$ cat src/rtl/smm_stream_loader.sv
// Stream-to-operand loader for the SMM1 4x4 multiplier: collects a 2*NELEM word frame
// (A then B), pulses load once, and holds the stream off until the multiplier reports done.
module smm_stream_loader #(
  parameter int unsigned DATAWIDTH = 32,
  parameter int unsigned NELEM     = 16,
  parameter int unsigned CNTW      = 8
) (
  input  logic                       clk,
  input  logic                       rst,
  input  logic [DATAWIDTH-1:0]       s_data,
  input  logic                       s_valid,
  input  logic                       s_last,
  output logic                       s_ready,
  input  logic                       mm_done,
  output logic [DATAWIDTH*NELEM-1:0] A_out,
  output logic [DATAWIDTH*NELEM-1:0] B_out,
  output logic                       load,
  output logic                       busy,
  output logic                       frame_err,
  output logic [CNTW-1:0]            frame_cnt
);

  localparam int unsigned IDXW = (NELEM > 1) ? $clog2(NELEM) : 1;
  localparam logic [IDXW-1:0] LAST_IDX = IDXW'(NELEM - 1);

  typedef enum logic [1:0] {
    ST_RX_A,
    ST_RX_B,
    ST_FIRE,
    ST_WAIT
  } state_t;

  state_t              state_q, state_d;
  logic [IDXW-1:0]     idx_q, idx_d;
  logic                load_d;
  logic                frame_err_d;
  logic                wr_a, wr_b;
  logic                accept;
  logic [DATAWIDTH-1:0] a_stage [NELEM];
  logic [DATAWIDTH-1:0] b_stage [NELEM];

  assign s_ready = !rst && ((state_q == ST_RX_A) || (state_q == ST_RX_B));
  assign busy    = (state_q == ST_FIRE) || (state_q == ST_WAIT);
  assign accept  = s_valid && s_ready;

  // Next-state and next-output decode.
  always_comb begin
    state_d     = state_q;
    idx_d       = idx_q;
    load_d      = 1'b0;
    frame_err_d = 1'b0;
    wr_a        = 1'b0;
    wr_b        = 1'b0;
    case (state_q)
      ST_RX_A: begin
        if (accept) begin
          if (s_last) begin
            frame_err_d = 1'b1;
            state_d     = ST_RX_A;
            idx_d       = '0;
          end else begin
            wr_a = 1'b1;
            if (idx_q == LAST_IDX) begin
              state_d = ST_RX_B;
              idx_d   = '0;
            end else begin
              idx_d = idx_q + IDXW'(1);
            end
          end
        end
      end
      ST_RX_B: begin
        if (accept) begin
          if ((idx_q == LAST_IDX) && s_last) begin
            wr_b    = 1'b1;
            state_d = ST_FIRE;
            idx_d   = '0;
          end else if ((idx_q != LAST_IDX) && !s_last) begin
            wr_b  = 1'b1;
            idx_d = idx_q + IDXW'(1);
          end else begin
            frame_err_d = 1'b1;
            state_d     = ST_RX_A;
            idx_d       = '0;
          end
        end
      end
      ST_FIRE: begin
        load_d  = 1'b1;
        state_d = ST_WAIT;
      end
      ST_WAIT: begin
        // load is still high in the first WAIT cycle; a done seen then is stale
        if (!load && mm_done) begin
          state_d = ST_RX_A;
          idx_d   = '0;
        end
      end
      default: begin
        state_d = ST_RX_A;
        idx_d   = '0;
      end
    endcase
  end

  // State, staging and output registers.
  always_ff @(posedge clk) begin
    if (rst) begin
      state_q   <= ST_RX_A;
      idx_q     <= '0;
      load      <= 1'b0;
      frame_err <= 1'b0;
      frame_cnt <= '0;
      A_out     <= '0;
      B_out     <= '0;
      for (int i = 0; i < int'(NELEM); i++) begin
        a_stage[i] <= '0;
        b_stage[i] <= '0;
      end
    end else begin
      state_q   <= state_d;
      idx_q     <= idx_d;
      load      <= load_d;
      frame_err <= frame_err_d;
      if (wr_a) a_stage[idx_q] <= s_data;
      if (wr_b) b_stage[idx_q] <= s_data;
      if (state_q == ST_FIRE) begin
        for (int i = 0; i < int'(NELEM); i++) begin
          A_out[i*DATAWIDTH +: DATAWIDTH] <= a_stage[i];
          B_out[i*DATAWIDTH +: DATAWIDTH] <= b_stage[i];
        end
        frame_cnt <= frame_cnt + CNTW'(1);
      end
    end
  end

endmodule

$ cat config.mk
export PLATFORM = asap7
export DESIGN_NAME = smm_stream_loader
export DESIGN_NICKNAME = d
export VERILOG_FILES = /design/src/rtl/smm_stream_loader.sv
export SDC_FILE = /design/constraint.sdc
export NUM_CORES = 2
export LEC_CHECK = 0
export CAP_MARGIN = 20
export CORE_UTILIZATION = 39
export CORNER = BC
export CTS_CLUSTER_SIZE = 8
export DETAILED_ROUTE_END_ITERATION = 8
export DONT_BUFFER_PORTS = 1
export PLACE_DENSITY = 0.61
export SYNTH_ARGS = -nofsm -noshare
export SYNTH_HDL_FRONTEND = slang
export SYNTH_SLANG_ARGS = --single-unit
$ cat constraint.sdc
# times in ps, capacitances in fF
create_clock -name clk -period 450 [get_ports clk]
set_input_delay 22.5 -clock clk [delete_from_list [all_inputs] [get_ports clk]]
set_output_delay 22.5 -clock clk [all_outputs]
set_load 3 [all_outputs]
-- After elaboration in Yosys (flattened, before gate mapping)
Memories as Yosys holds them, arrays and structs flattened. A register that Yosys moved wholly into a read port is not among the register bits.
Cells that the tools add are included.
W data, S select, Z words.
- input bits: 37
- register bits after elaboration: 16
- memory bits (writable): 1024
- logic and storage cells: 79
- output and inout port bits: 1036
- memories kept: 2
- memory list (name ; depth ; bits a word ; rd ports ; clocked after memory_dff ; write ports ; RTL line ; text):
    a_stage ; 16 ; 32 ; 16 ; 16 ; 16 ; 39 ; logic [DATAWIDTH-1:0] a_stage [NELEM];
    b_stage ; 16 ; 32 ; 16 ; 16 ; 16 ; 40 ; logic [DATAWIDTH-1:0] b_stage [NELEM];
- equal/unequal tests: 10
- muxes and demuxes: 44
- add/subtract/negate cells: 2
- reduce and logical (&&, ||, !) cells: 16
- operators by type and width (kind ; count):
    $mux W32 ; 2
    $reduce_or A32 Y1 ; 2
    $mux W4 ; 9
    $mux W1 ; 23
    $mux W2 ; 7
    $pmux W4 S3 ; 1
    $add A8 B1 Y8 const B ; 1
    $pmux W2 S4 ; 1
    $logic_and A1 B1 Y1 ; 5
    $reduce_and A5 Y1 ; 1
    $add A4 B1 Y4 const B ; 1
    $eq A2 B2 Y1 const B ; 2
    $eq A4 B4 Y1 const B ; 1
    $ne A2 B2 Y1 const B ; 2
    $ne A4 B4 Y1 const B ; 1
    $reduce_and A4 Y1 ; 1
    $logic_not A1 Y1 ; 3
    $ne A3 B2 Y1 const B ; 1
    $ne A3 B3 Y1 const B ; 1
    $reduce_bool A3 Y1 ; 1
    $eq A2 B1 Y1 const B ; 1
    $logic_not A2 Y1 ; 1
    $logic_or A1 B1 Y1 ; 2
    $ne A2 B1 Y1 const B ; 1
    $pmux W1 S2 ; 1

-- Depth between registers and ports, before layout
- depth after elaboration: 11
- mapped depth: 9
- gate-level depth less buffers: 5

-- Worst setup path after synthesis
OpenSTA, ideal clock, no wires.
- path type: reg2reg
- start point: reg idx_q[0]
- end point: mem b_stage[5][11]
- data arrival time: 213.8 ps
- path buffers: 4
- cell stages (with the launch flop): 9
- clock period less this slack: 228.8 ps
- path slack: 221.2 ps
- data required time: 435.0 ps
- setup time: 15.0 ps
- cell sequence: DFFHQNx1 BUFx6f OR4x2 XNOR2x1 BUFx6f AND4x2 BUFx6f BUFx2 AO21x2
- RTL lines (what ; RTL line ; text):
    from (decl) ; 34 ; logic [IDXW-1:0] idx_q, idx_d;
    from (signal assigned) ; 122 ; idx_q <= idx_d;
    to (decl) ; 40 ;

==> qor.csv <==
metric,value,unit
start_util,39.2,%
netlist_instances,8112,
drt_wl_total,33600,microns
slowest_stage,AND5x2,
final_nets,7998,
ios,1073,
syn2layout_area_growth,9.92,%
synth_area_leaders,"DFFHQNx1, NOR3x1, OA211x2",
hp-class,primary input to flip-flop,
ant_nets,0,
finalInstanceArea,1310,sq um
setup_slack,16.3,ps
crit_family,simple AND/OR/NAND/NOR gates,
cts_tree,done,
track_usage,11.7,%
critPathLaunchType,primary input,
placed_area,1160,sq um
setup_viol,0,
arrival,526,ps
required,542,ps
dieWidth,57.3,microns
cts_max_path_buffers,4,
powerDensity,14800,nW/um^2
grt_pass1_vias,62610,
yosys_register_bits,2064,
clk_pin_slew_worst_paths,9,ps
drive_above_1_share,26.2,%
cpMostUsedCell,BUFx2,
maxCapViolations,0,
drc_errors,0,
dp_hpwl,20500,microns
vias_per_cell,8.50,
diodes,0,
grt_start_max_net_pins,155,
cp-startpoint,rst,
p_total,0.0194,W
dr.pass1.iters,5,
synth_top_area_share,50.4,%
synth_area_per_cell,0.147,sq um
port_buffers,0,
place_congestion,0.568,
max-vdd-ir-drop,6.49,mV
slew_headroom,-13.5,%
r2r_start,state_q[1],
drtIter0Drc,2224,
hold_viol_final,0,
yosysWarnings,1,
grt_pass1_wl,45400,microns
ctsHtreeMaxLevel,5,
n_fill_cell,13106,
dp_slack,7.50,ps
crit_buf_inv,6,
crit_type,primary input to flip-flop,
insertion_delay,102,ps
grt_overflow,0,
fp.dieArea,3290,sq um
crit_path_end,a_stage[8][7],
die_h,57.3,microns
r2r_setup_slack,95,ps
period_minus_slack,434,ps
fin_skew,13.0,ps
post_drt_wl_per_cell,3.91,microns
seq_area_frac_synth,50.4,%
slowest_delay,79,ps
numCtsBuffers,295,
cp.depth,10,
fin_setup_tns,0,ps
max_clock_freq,2310,MHz
path_max_fanout,64,
rsz0062_at_grt,no,
worst_pin_slew,363,ps
cts_sinks,2064,
rows,204,
cts_root_buf,BUFx16f,
synth.distinct_cells,35,
coreArea,3050,sq um
status,finished with violations,
ff2ff_path_depth,5,
vias,73085,
post-route-period-util,96.4,%
r2r_end,A_out[59],
crit_chain,BUFx2 -> BUFx2 -> BUFx24 -> INVx6 -> AND5x2 -> AND3x2 -> BUFx6f -> NOR3x1 -> AO21x1 -> BUFx2,
syn-num-nets,8149,
postLayoutCoreUtil,43.1,%
slew_violations,101,
postCtsSetupRepairBufs,0,
yosysTopAreaCell,DFFHQNx1,
crit_path_end_kind,flip-flop,
power.leakage,916,nW
violations,max-slew violations,
syn_area,1190,sq um
[flip-flops by register name, indices dropped and copies added, names as in the netlist]
| name | flops |
|---|---|
| load | 1 |
| idx_q | 4 |
| frame_err | 1 |
| state_q | 2 |
| A_out | 512 |
| B_out | 512 |
| b_stage | 512 |
| a_stage | 512 |
| frame_cnt | 8 |
[cell families after synthesis]
kind of cell | count (synthesis) | share of synthesized area [%]
flops | 2064 | 50.4
simple gates | 2016 | 20.5
buf+inv | 1850 | 9.90
xor+xnor | 4 | 0.0549
compound gates | 2178 | 19.1
[layout make-up]
type                    instances  area, sq um  share of cell area, %
clock buffers                 299          127                   9.67
multi-input cells            4198          476                   36.2
repair buffers                342         33.7                   2.56
well taps                     614         17.9                   1.36
flip-flops and latches       2064          602                   45.8
clock inverters                23         10.7                  0.815
inverters                    1060         46.5                   3.54
[timing repair]
action                                  in CTS  in global routing
endpoints found under the setup margin       0                  0
hold buffers                               165                  0
hold endpoints to repair                  1031                  0
[worst reg2reg max path: cells and delay by family, from the launching register on]
kind | cells | stage delay [ps]
buffers and inverters | 2 | 163
AOI/OAI and AO/OA | 1 | 22
DFF | 1 | 72
and+or+nand+nor | 2 | 79
[how the worst min path moves through the flow]
stage,cells past startpoint,slack [ps],endpoint,from
after floorplan,1,26,a_stage[0][31],s_data[31]
after global placement,1,33,a_stage[8][6],s_data[6]
after detailed placement,1,32,a_stage[8][6],s_data[6]
after CTS,3,0.03,a_stage[14][18],s_data[18]
after global routing,3,8,a_stage[0][31],s_data[31]
final,3,12,b_stage[1][24],s_data[24]
[metrics by stage]
step	hold slack [ps]	std cells
after global routing	7.56	8600
after floorplan	26.1	8112
after detailed placement	32.4	8110
final	12.3	8600
after global placement	33.0	8109
after CTS	0.0280	8597
[placed cells by master, fill, tap and decap left out, types with 6 or more instances in the layout]
cell type / synthesis / layout
AO21x2: 252 / 252
BUFx16f: 0 / 37
BUFx6f: 48 / 73
INVx1: 1057 / 1057
AND3x1: 20 / 10
BUFx24: 0 / 267
OA211x2: 1026 / 1026
AND2x2: 11 / 10
AO21x1: 696 / 696
BUFx2: 609 / 159
CKINVDCx20: 0 / 13
AND3x2: 0 / 10
AO32x1: 18 / 18
AND4x2: 9 / 15
BUFx8: 0 / 6
BUFx3: 49 / 99
NOR3x1: 928 / 928
NAND2x1: 1014 / 1014
NOR2x1: 6 / 6
DFFHQNx1: 2064 / 2064
OA21x2: 101 / 101
OAI21x1: 82 / 82
[report_power, final]
part,internal [W],leakage [nW],switching (W),total [W]
Clock,0.00866,139,0.00341,0.0121
Sequential,0.00698,341,0.00000891,0.00699
Combinational,0.0000522,436,0.000305,0.000358
[synthesized netlist by cell type]
cell and count:
OA21x2 101, NOR3x1 928, BUFx4f 19, NAND3x2 2, BUFx6f 48, INVx1 1057, OR3x1 4, AND5x1 6
OR5x1 1, AND3x1 20, AO32x1 18, OR4x2 1, OR4x1 5, AND2x2 11, OAI21x1 82, BUFx5 3
XNOR2x2 3, AND4x2 9, NAND2x1 1014, INVx3 1, XNOR2x1 1, OA211x2 1026, AO21x1 696, AOI21x1 3
AND4x1 6, BUFx12f 45, DFFHQNx1 2064, BUFx3 49, BUFx2 609, AO21x2 252, INVx2 2, OR2x2 2
AND5x2 1, NOR2x1 6, BUFx4 17
[metal layers]
layer	global-route usage [%]	wire [microns]	up-vias
M5	2.19	1080	12
M2	26.0	12000	40461
M6	0	6	2
M4	7.16	5400	973
M1	-	-	26464
M3	22.3	15100	5173
M7	0	1	-
Power figures use the tool's default switching activity.
